[src/rtl/gearbox_128b130b_tx_if.sv]
// Payload handshake, framed output and status bundle of the 128b/130b Tx gearbox.
// The producer/serializer side uses master; the gearbox uses slave.
interface gearbox_128b130b_tx_if #(
  parameter int DATA_W = 8
);
  localparam int WPB   = 128 / DATA_W;
  localparam int IDX_W = (WPB > 1) ? $clog2(WPB) : 1;

  logic              bypass;
  logic              in_valid;
  logic              in_ready;
  logic [DATA_W-1:0] in_data;
  logic              in_k;
  logic              out_valid;
  logic [DATA_W-1:0] out_data;
  logic [IDX_W-1:0]  word_idx;
  logic              blk_err;

  modport master (
    output bypass, in_valid, in_data, in_k,
    input  in_ready, out_valid, out_data, word_idx, blk_err
  );

  modport slave (
    input  bypass, in_valid, in_data, in_k,
    output in_ready, out_valid, out_data, word_idx, blk_err
  );
endinterface

[src/rtl/gearbox_128b130b_tx.sv]
// 128b/130b transmit framer: prepends a 2-bit sync header to every 128-bit block and
// repacks the 130-bit stream into DATA_W-bit words; bypass passes words through unframed.
module gearbox_128b130b_tx #(
  parameter int DATA_W = 8
) (
  input  logic                 clk_8G,
  input  logic                 rst_8G,
  gearbox_128b130b_tx_if.slave gb
);

  localparam int WPB   = 128 / DATA_W;
  localparam int BUF_W = 2 * DATA_W + 2;
  localparam int IDX_W = (WPB > 1) ? $clog2(WPB) : 1;
  // One spare bit so occ + need never wraps before the capacity compare.
  localparam int OCC_W = $clog2(BUF_W + 1) + 1;

  typedef enum logic {
    MODE_FRAME  = 1'b0,
    MODE_BYPASS = 1'b1
  } mode_e;

  mode_e             mode_q, mode_d;
  logic [BUF_W-1:0]  buf_q, buf_d;
  logic [OCC_W-1:0]  occ_q, occ_d;
  logic [IDX_W-1:0]  widx_q, widx_d;
  logic [DATA_W-1:0] out_data_q, out_data_d;
  logic              out_valid_q, out_valid_d;
  logic              blk_err_q, blk_err_d;

  logic              mode_chg;
  logic              blk_start;
  logic              drain;
  logic              fits;
  logic              in_ready;
  logic              accept;
  logic [1:0]        hdr;
  logic [OCC_W-1:0]  occ_left;
  logic [OCC_W-1:0]  need;
  logic [BUF_W-1:0]  buf_left;
  logic [BUF_W-1:0]  ins;

  // Handshake and datapath terms shared by both modes.
  always_comb begin
    mode_d    = gb.bypass ? MODE_BYPASS : MODE_FRAME;
    mode_chg  = (mode_d != mode_q);
    blk_start = (widx_q == '0);
    drain     = (occ_q >= OCC_W'(DATA_W));
    occ_left  = drain ? (occ_q - OCC_W'(DATA_W)) : occ_q;
    buf_left  = drain ? (buf_q >> DATA_W) : buf_q;
    need      = blk_start ? OCC_W'(DATA_W + 2) : OCC_W'(DATA_W);
    fits      = ((occ_left + need) <= OCC_W'(BUF_W));

    // The mode-change cycle flushes the buffer, so no word is taken in that cycle.
    if (rst_8G || mode_chg) begin
      in_ready = 1'b0;
    end else if (gb.bypass) begin
      in_ready = 1'b1;
    end else begin
      in_ready = fits;
    end

    accept = gb.in_valid && in_ready;
    hdr    = gb.in_k ? 2'b01 : 2'b10;
    ins    = blk_start ? BUF_W'({gb.in_data, hdr}) : BUF_W'(gb.in_data);
  end

  always_comb begin
    // NOTE: every variable gets a default first so no path leaves it unassigned,
    // which would otherwise infer a latch.
    buf_d       = buf_q;
    occ_d       = occ_q;
    widx_d      = widx_q;
    out_data_d  = out_data_q;
    out_valid_d = 1'b0;
    blk_err_d   = 1'b0;

    if (mode_chg) begin
      buf_d     = '0;
      occ_d     = '0;
      widx_d    = '0;
      blk_err_d = (occ_q != '0) || !blk_start;
    end else if (gb.bypass) begin
      buf_d       = '0;
      occ_d       = '0;
      widx_d      = '0;
      out_data_d  = gb.in_data;
      out_valid_d = gb.in_valid;
    end else begin
      blk_err_d = !blk_start && in_ready && !gb.in_valid;

      if (drain) begin
        out_data_d  = buf_q[DATA_W-1:0];
        out_valid_d = 1'b1;
      end

      buf_d = buf_left;
      occ_d = occ_left;

      // New bits land directly above whatever survives this cycle's drain.
      if (accept) begin
        buf_d  = buf_left | (ins << occ_left);
        occ_d  = occ_left + need;
        widx_d = (widx_q == IDX_W'(WPB - 1)) ? '0 : widx_q + 1'b1;
      end
    end
  end

  always_ff @(posedge clk_8G or posedge rst_8G) begin
    if (rst_8G) begin
      mode_q      <= MODE_FRAME;
      buf_q       <= '0;
      occ_q       <= '0;
      widx_q      <= '0;
      out_data_q  <= '0;
      out_valid_q <= 1'b0;
      blk_err_q   <= 1'b0;
    end else begin
      // NOTE: non-blocking assignments so every register samples the pre-edge values
      // computed above, independent of statement order.
      mode_q      <= mode_d;
      buf_q       <= buf_d;
      occ_q       <= occ_d;
      widx_q      <= widx_d;
      out_data_q  <= out_data_d;
      out_valid_q <= out_valid_d;
      blk_err_q   <= blk_err_d;
    end
  end

  assign gb.in_ready  = in_ready;
  assign gb.out_valid = out_valid_q;
  assign gb.out_data  = out_data_q;
  assign gb.word_idx  = widx_q;
  assign gb.blk_err   = blk_err_q;

endmodule

[src/flat_wrapper.sv]
// flat-port wrapper written by rule: the top's interface ports become plain ports
module gearbox_128b130b_tx_flat 
#(
  parameter int DATA_W = 8
)
  (clk_8G, rst_8G, gb_bypass, gb_in_valid, gb_in_data, gb_in_k, gb_in_ready, gb_out_valid, gb_out_data, gb_word_idx, gb_blk_err);
  gearbox_128b130b_tx_if #(.DATA_W(DATA_W)) gb_i ();
  input  logic clk_8G;
  input  logic rst_8G;
  input wire logic [$bits(gb_i.bypass)-1:0] gb_bypass;
  input wire logic [$bits(gb_i.in_valid)-1:0] gb_in_valid;
  input wire logic [$bits(gb_i.in_data)-1:0] gb_in_data;
  input wire logic [$bits(gb_i.in_k)-1:0] gb_in_k;
  output wire logic [$bits(gb_i.in_ready)-1:0] gb_in_ready;
  output wire logic [$bits(gb_i.out_valid)-1:0] gb_out_valid;
  output wire logic [$bits(gb_i.out_data)-1:0] gb_out_data;
  output wire logic [$bits(gb_i.word_idx)-1:0] gb_word_idx;
  output wire logic [$bits(gb_i.blk_err)-1:0] gb_blk_err;
  assign gb_i.bypass = gb_bypass;
  assign gb_i.in_valid = gb_in_valid;
  assign gb_i.in_data = gb_in_data;
  assign gb_i.in_k = gb_in_k;
  assign gb_in_ready = gb_i.in_ready;
  assign gb_out_valid = gb_i.out_valid;
  assign gb_out_data = gb_i.out_data;
  assign gb_word_idx = gb_i.word_idx;
  assign gb_blk_err = gb_i.blk_err;
  gearbox_128b130b_tx #(.DATA_W(DATA_W)) u_core (.clk_8G(clk_8G), .rst_8G(rst_8G), .gb(gb_i));
endmodule
[config.mk]
export PLATFORM = asap7
export DESIGN_NAME = gearbox_128b130b_tx_flat
export DESIGN_NICKNAME = d
export VERILOG_FILES = /design/src/rtl/gearbox_128b130b_tx_if.sv /design/src/rtl/gearbox_128b130b_tx.sv /design/src/flat_wrapper.sv
export SDC_FILE = /design/constraint.sdc
export NUM_CORES = 1
export LEC_CHECK = 0
export BUFFER_PORTS_ARGS = -buffer_cell BUFx2_ASAP7_75t_R
export CORE_MARGIN = 1
export CORE_UTILIZATION = 43
export CORNER = BC
export CTS_BUF_LIST = BUFx4_ASAP7_75t_R
export CTS_CLUSTER_SIZE = 10
export DETAILED_ROUTE_END_ITERATION = 10
export PLACE_DENSITY_LB_ADDON = 0.3
export SLEW_MARGIN = 20
export SYNTH_ARGS = -nofsm -noshare
export SYNTH_HDL_FRONTEND = slang
export SYNTH_SLANG_ARGS = --single-unit
[constraint.sdc]
# times in ps, capacitances in fF
create_clock -name clk_8G -period 360 [get_ports clk_8G]
set_clock_uncertainty 20 [all_clocks]
set_input_delay 0 -clock clk_8G [delete_from_list [all_inputs] [get_ports clk_8G]]
set_output_delay 0 -clock clk_8G [all_outputs]
set_load 1 [all_outputs]
==> results_dict.tcl, run 1 <==
set metrics [dict create \
    synth.distinct_cells 32 \
    relSlewSlack 0.6659 \
    clk_pin_slew_ps 17 \
    rows 35 \
    drc_errors 0 \
    crit_chain "AND4x2 -> AOI211x1 -> AOI221x1 -> INVx2 -> BUFx2" \
    drv_slew 0 \
    port_buffers 27 \
    fin_nets 425 \
    syn_area_um2 40.56 \
    drtIter0Drc 104 \
    die_h_um 11.71 \
    power.density_nw_per_um2 5970 \
    worst_pin_slew_ps 106.9 \
    cts_buffers 5 \
    drive_above_1_share 0.3471 \
    ioPinCount 28 \
    status "finished clean" \
    synthCells 315 \
    yosysSeqAreaShare 0.3551 \
    diodes 0 \
    insertion_delay_ps 42 \
    post-dp-hpwl_um 655.5 \
    cp_slowest_cell "AND4x2" \
    min_period_ps 324.8 \
    synth_area_leaders "DFFASRHQNx1, OA211x2, NAND2x1, AO21x1, AOI21x1" \
    maxCapViolCount 0 \
    end_kind "output port" \
    wl_m3_um 447 \
    vdd_drop_max_v 0.001842 \
    p_leak_nw 25.13 \
    gr-usage-all-layers 0.08254 \
    grt_pass1_vias 2971 \
    fin_crit_sh 0.9022 \
    critPathArrivalTime_ps 305 \
    die_w_um 11.71 \
    cts_tree "built" \
    grt_setup_unrepaired "false" \
    area_growth_pct 20.02 \
    worstPathMaxFanout 24 \
    synth_top_area_cell "DFFASRHQNx1" \
    setup_ws_ps 35.22 \
    postRouteAntennaNets 0 \
    grt_max_degree 38 \
    yosysWarnings 1 \
    drt_first_pass_iters 4 \
    setup_tns_ps 0 \
    wl_m2_um 345 \
    ys.flop_type "DFFASRHQNx1" \
    synth_top_cell_area_share 0.3551 \
    place_worst_setup_slack_ps 49.67 \
    root_buffer "BUFx4" \
    initial_utilization 0.4441 \
    path_class "flop to output port" \
    path_buf_inv 2 \
    vias 3294 \
    synthArstFlopShare 1.000 \
    startpoint_type "flop" \
    cts_htree_levels 2 \
    post_cts.repair.setup_buffers 0 \
    yosys-top-cells-count "DFFASRHQNx1, INVx1, NAND2x1" \
    clock_path_buffers 2 \
    via_per_inst 6.834 \
    grt_pass1_wl_um 1467 \
    gr-total-overflow 0 \
    numClockSinks 38 \
    core_um2 91.34 \
    fmax_ghz 3.079 \
    routed-wl-m4_um 94 \
    ys_ff_latch 38 \
    synth_most_common_cell "DFFASRHQNx1" \
    finalWeightedCongestion 0.5378 \
    slowest_delay_ps 59 \
    dieArea_um2 137.2 \
    seq_area_um2 14.41 \
    multi_input_area_um2 23.02 \
    critPathRequiredTime_ps 340 \
    setup_violations 0 \
    hp-class "input pin to flop" \
    final_hold_viol_count 0 \
    wl_per_cell_um 1.873 \
    wirelength_um 903 \
    path_delay_family "compound AO/OA/AOI/OAI gates" \
    fillers 507 \
    syn_avg_cell_area_um2 0.1288 \
]
stage by stage:
stage	cells	utilization	hold slack (ps)	total power, mW	area [um2]
2_1_floorplan	352	-	-29.97	0.1789	42.18
4_1_cts	482	0.5330	0.8308	0.2923	48.68
3_3_place_gp	433	0.4926	-11.05	0.1947	44.99
5_1_grt	482	0.5330	2.216	0.3007	48.68
6_report	482	0.5330	1.578	0.2906	48.68
3_5_place_dp	433	0.4926	-10.80	0.1954	44.99
cell usage in the layout, fill, tap and decap left out, types with 12 or more instances in the layout:
| cell type | n |
|---|---|
| AO32x1 | 12 |
| TIEHIx1 | 38 |
| NOR2x1 | 13 |
| INVx1 | 36 |
| AND3x1 | 18 |
| AOI21x1 | 14 |
| OA211x2 | 23 |
| NAND2x1 | 27 |
| DFFASRHQNx1 | 38 |
| BUFx2 | 69 |
| AO21x1 | 25 |
| AND2x2 | 17 |
cell type report:
cell class	count	area share
Tie cell	38	0.03414
Inverter	37	0.03354
Multi-Input combinational cell	220	0.4729
Tap cell	70	0.04193
Sequential cell	38	0.2959
Clock buffer	5	0.01048
Clock inverter	2	0.002396
Timing Repair Buffer	72	0.1087
routing by layer:
metal	part of all wire	vias up	global-route usage
M7	0	-	0
M6	0	0	0
M5	0.017	0	0.01704
M4	0.10	18	0.02175
M3	0.50	183	0.1645
M2	0.38	1797	0.1985
M1	-	1296	-
sequential cells by signal, summed over array words and instances, names as in the netlist:
name	count
u_core.buf_q	18
u_core.gb.out_data	8
u_core.occ_q	5
u_core.gb.word_idx	4
u_core.gb.blk_err	1
u_core.gb.out_valid	1
u_core.mode_q	1
logic make-up after synthesis:
group,Yosys count,synth area share
AOI/OAI and AO/OA,103,0.2983
buffers and inverters,56,0.07620
DFF,38,0.3551
other,1,0.001078
and+or+nand+nor,117,0.2692
final timing paths:
check | slack (ps) | start | to | cells after the start
setup / recovery | 35 | u_core.gb.word_idx[0] | gb_in_ready | 5
hold / removal | 2 | gb_in_data[0] | u_core.gb.out_data[0] | 6
setup reg to reg | 41 | u_core.gb.word_idx[0] | u_core.occ_q[2] | 6
hold reg to reg | 19 | u_core.gb.out_data[6] | u_core.gb.out_data[6] | 1
max in group asynchronous | 266 | rst_8G | u_core.occ_q[3] | 7
min in group asynchronous | 9 | rst_8G | u_core.occ_q[1] | 7
report_power, final:
part / switching [mW] / leakage [nW] / internal (mW)
Clock: 0.0528 / 0.446 / 0.0352
Combinational: 0.0476 / 20.7 / 0.0393
Sequential: 0.00649 / 3.99 / 0.109
Total: 0.107 / 25.1 / 0.184
worst min-delay path, stage by stage:
cell and delay [ps]:
BUFx2 10, BUFx2 13, BUFx2 13, INVx1 12
OA211x2 22, AOI21x1 5
what timing repair did:
item | CTS | global route
hold endpoints to repair | 73 | 0
hold buffers | 42 | 0
gates resized for setup | 0 | 0
Note: power is estimated with default switching activity, not from simulation.
==> inputs of run 2 (changes only) <==
CTS_BUF_LIST = BUFx8_ASAP7_75t_R   (was BUFx4_ASAP7_75t_R)
==> run 2 against run 1 <==
Flip-flop and latch count did not move. Clock power is 36% higher. Setup slack improved by 3.2 ps. Maximum frequency is 0.98% higher. Wire length up 0.44%. Count of clock-buffer cells in the layout did not move. Hold slack got worse by 1.3 ps. Sequential share of layout area up 0.31 points. Critical path type unchanged. Critical endpoint unchanged. Largest cell class unchanged.
==> results_dict.tcl, run 2 (synthesis results as in run 1) <==
set metrics [dict create \
    root_buffer "BUFx8" \
    min_period_ps 321.6 \
    grt_max_degree 38 \
    ioPinCount 28 \
    worst_pin_slew_ps 105.0 \
    critPathRequiredTime_ps 340 \
    insertion_delay_ps 37 \
    core_um2 91.34 \
    rows 35 \
    path_delay_family "compound AO/OA/AOI/OAI gates" \
    end_kind "output port" \
    post-dp-hpwl_um 655.5 \
    diodes 0 \
    grt_setup_unrepaired "false" \
    numClockSinks 38 \
    p_leak_nw 24.87 \
    path_buf_inv 2 \
    routed-wl-m4_um 99 \
    hp-class "input pin to flop" \
    setup_tns_ps 0 \
    via_per_inst 7.055 \
    drive_above_1_share 0.3275 \
    post_cts_resized 0 \
    maxCapViolCount 0 \
    fin_nets 413 \
    path_class "flop to output port" \
    cts_htree_levels 2 \
    drt_first_pass_iters 3 \
    power.density_nw_per_um2 6662 \
    largest_reg_flops 18 \
    gr-usage-all-layers 0.08166 \
    wl_per_cell_um 1.930 \
    area_growth_pct 18.76 \
    vias 3316 \
    final_hold_viol_count 0 \
    fin_util 0.5274 \
    drc_errors 0 \
    p_total_mw 0.3209 \
    cp_slowest_cell "AND4x2" \
    status "finished clean" \
    layout_common_cells "BUFx2, DFFASRHQNx1, TIEHIx1" \
    relSlewSlack 0.6718 \
    cts_tree "built" \
    vdd_drop_max_v 0.002076 \
    wirelength_um 907 \
    postRouteAntennaNets 0 \
    finalWeightedCongestion 0.5378 \
    grt_pass1_wl_um 1453 \
    place_area_um2 44.99 \
    slowest_delay_ps 58 \
    layout_commonest_cell "BUFx2" \
    die_w_um 11.71 \
    startpoint_type "flop" \
    grt_pass1_vias 2901 \
    largest_register "u_core.buf_q" \
    wl_m2_um 349 \
    clock_path_buffers 2 \
    die_h_um 11.71 \
    worstPathMaxFanout 24 \
    setup_violations 0 \
    drtIter0Drc 97 \
    cts_buffers 5 \
    crit_chain "AND4x2 -> AOI211x1 -> AOI221x1 -> INVx2 -> BUFx2" \
    drv_slew 0 \
    port_buffers 27 \
    critPathArrivalTime_ps 302 \
    fmax_ghz 3.109 \
    clk_pin_slew_ps 13 \
    wl_m3_um 444 \
    gr-total-overflow 0 \
    design_area_um2 48.17 \
    fin_crit_sh 0.8934 \
    initial_utilization 0.4441 \
    dieArea_um2 137.2 \
]
run 2: area by class of cell:
type | count | area (um2)
clock inverters | 2 | 0.1166
multi-input cells | 220 | 23.02
inverters | 37 | 1.633
well taps | 70 | 2.041
clock buffers | 5 | 0.8748
tie cells | 38 | 1.662
repair buffers | 60 | 4.418
flip-flops and latches | 38 | 14.41
fillers | 500 | 43.17
run 2: worst paths after layout:
path                                        from                    end  slack [ps]  cells past startpoint
max reg2reg                u_core.gb.word_idx[0]        u_core.occ_q[2]          40                      6
min reg2reg                u_core.gb.out_data[6]  u_core.gb.out_data[6]          19                      1
max in group asynchronous                 rst_8G  u_core.gb.word_idx[3]         273                      6
min in group asynchronous                 rst_8G        u_core.occ_q[1]           4                      6
max                        u_core.gb.word_idx[0]            gb_in_ready          38                      5
min                                gb_in_data[4]  u_core.gb.out_data[4]         0.2                      6
run 2: where the power goes:
| part | internal [mW] | leakage (nW) | switching [mW] |
|---|---|---|---|
| Combinational | 0.0373 | 20.0 | 0.0472 |
| Clock | 0.0647 | 0.826 | 0.0554 |
| Sequential | 0.110 | 3.99 | 0.00650 |
run 2: repair_timing:
action                    4_1_cts  5_1_grt
hold buffers                   30        0
setup buffers                   0        0
hold endpoints to repair       68        0
run 2: stage by stage:
stage / setup WS, ps / hold slack, ps / cells
6_report: 38.38 / 0.2288 / 470
4_1_cts: 47.26 / 0.2330 / 470
2_1_floorplan: 93.47 / -29.97 / 352
3_5_place_dp: 49.67 / -10.80 / 433
3_3_place_gp: 54.86 / -11.05 / 433
5_1_grt: 31.58 / 1.873 / 470
run 2: worst register-to-register path: stages, from the launching register on:
cell         delay (ps)
DFFASRHQNx1          55
AND4x2               58
AND3x2               43
AOI221x1             40
INVx2                41
AND5x1               33
AO221x1              16
run 2: metal layers:
layer / up-vias / share of wire / track usage
M3: 204 / 0.49 / 0.1606
M7: - / 0 / 0
M5: 0 / 0.017 / 0.01613
M6: 0 / 0 / 0
M1: 1272 / - / -
M4: 16 / 0.11 / 0.01999
M2: 1824 / 0.38 / 0.2010
==> inputs of run 3 (changes only) <==
clock period = 300 ps   (was 360 ps; I/O delays follow)
==> run 3 against run 2 <==
Count of clock-buffer cells in the layout unchanged. Sequential power increased by 21%. Die area unchanged. Global-route usage increased by 0.071 points. Design area increased by 2.2%. Setup slack got worse by 25 ps. Register-to-register slack got worse by 27 ps. Non-clock buffer count increased by 11. Flip-flop and latch count unchanged.
==> results_dict.tcl, run 3 (synthesis results as in run 1) <==
set metrics [dict create \
    status "finished clean" \
    cts_tree "built" \
    finalNonFillerCells 482 \
    cts_htree_levels 2 \
    place_inst 441 \
    rows 35 \
    initial_utilization 0.4441 \
    fin_util 0.5389 \
    die_w_um 11.71 \
    fin_nets 424 \
    die_h_um 11.71 \
    maxCapViolCount 0 \
    gr-usage-all-layers 0.08237 \
    clock_path_buffers 2 \
    place_worst_setup_slack_ps 19.21 \
    grt_pass1_vias 2966 \
    via_per_inst 7.010 \
    r2r_slack_ps 13 \
    min_period_ps 286.9 \
    fmax_ghz 3.486 \
    largest_reg_flops 18 \
    numClockSinks 38 \
    post-dp-hpwl_um 673.5 \
    end_kind "flop" \
    layout_commonest_cell "BUFx2" \
    core_um2 91.34 \
    grt_pass1_wl_um 1464 \
    p_leak_nw 26.08 \
    drtIter0Drc 116 \
    post_cts_resized 0 \
    critPathRequiredTime_ps 304 \
    area_growth_pct 21.35 \
    port_buffers 27 \
    drt_first_pass_iters 4 \
    cts_buffers 5 \
    drive_above_1_share 0.3471 \
    vdd_drop_max_v 0.002572 \
    wl_per_cell_um 1.902 \
    worstPathMaxFanout 14 \
    wirelength_um 917 \
    diodes 0 \
    ioPinCount 28 \
    root_buffer "BUFx8" \
    finalWeightedCongestion 0.5826 \
    clk_pin_slew_ps 13 \
    layout_common_cells "BUFx2, DFFASRHQNx1, TIEHIx1" \
    fin_crit_sh 0.9563 \
    gr-total-overflow 0 \
    relSlewSlack 0.7104 \
    grt_max_degree 38 \
    critPathArrivalTime_ps 291 \
    postRouteAntennaNets 0 \
    power.density_nw_per_um2 8118 \
    setup_ws_ps 13.10 \
    drv_slew 0 \
    largest_register "u_core.buf_q" \
    insertion_delay_ps 36 \
    setup_violations 0 \
    dieArea_um2 137.2 \
    path_class "flop to flop" \
    vias 3379 \
    grt_setup_unrepaired "false" \
    startpoint_type "flop" \
    worst_pin_slew_ps 92.68 \
    setup_tns_ps 0 \
    p_total_mw 0.3996 \
    final_hold_viol_count 0 \
    drc_errors 0 \
    hp-class "input pin to flop" \
]
## run 3: cell types whose count changed in the layout (fill, tap and decap cells not counted), sizes merged
cell	delta
BUF	+11
INV	+1
## run 3: repair_timing
item | in CTS | in global routing
setup endpoints to repair | 0 | 0
setup buffers | 0 | 0
hold endpoints to repair | 68 | 0
hold buffers | 33 | 0
## run 3: worst max-delay path, cell delays in order, from the launching register on
cell         delay [ps]
DFFASRHQNx1          54
AND4x2               38
AND3x2               31
AOI221x1             40
INVx2                39
AND5x1               33
AO221x1              16
## run 3: metal layers
layer  track usage  vias up  routed length [um]
M7               0        -                   0
M5         0.02191        0                  23
M2          0.2038     1846                 350
M4         0.01881       23                 103
M1               -     1295                   -
M6               0        0                   0
M3          0.1579      215                 439
## run 3: stage by stage
step	area (um2)	hold WS, ps
2_1_floorplan	42.18	-29.97
3_3_place_gp	45.69	-10.65
3_5_place_dp	45.69	-10.65
4_1_cts	49.22	1.493
5_1_grt	49.22	2.621
6_report	49.22	2.355
## run 3: where the power goes
part / internal [mW] / leakage, nW / total, mW / switching (mW)
logic: 0.0466 / 21.1 / 0.104 / 0.0569
clock network: 0.0816 / 0.940 / 0.156 / 0.0747
registers: 0.132 / 3.99 / 0.140 / 0.00808
total: 0.260 / 26.1 / 0.400 / 0.140
## run 3: area by class of cell
type / count / area, um2
Clock buffer: 5 / 0.8748
Clock inverter: 3 / 0.2479
Fill cell: 510 / 42.12
Inverter: 37 / 1.633
Multi-Input combinational cell: 220 / 23.02
Sequential cell: 38 / 14.41
Tap cell: 70 / 2.041
Tie cell: 38 / 1.662
Timing Repair Buffer: 71 / 5.336
## run 3: final timing paths
path	start	endpoint	depth (start not counted)
max reg2reg	u_core.gb.word_idx[0]	u_core.occ_q[2]	6
max in group asynchronous	rst_8G	u_core.buf_q[4]	6
min in group asynchronous	rst_8G	u_core.occ_q[2]	6
max	u_core.gb.word_idx[0]	u_core.occ_q[2]	6
min	gb_in_data[5]	u_core.gb.out_data[5]	6
min reg2reg	u_core.gb.out_data[2]	u_core.gb.out_data[2]	1
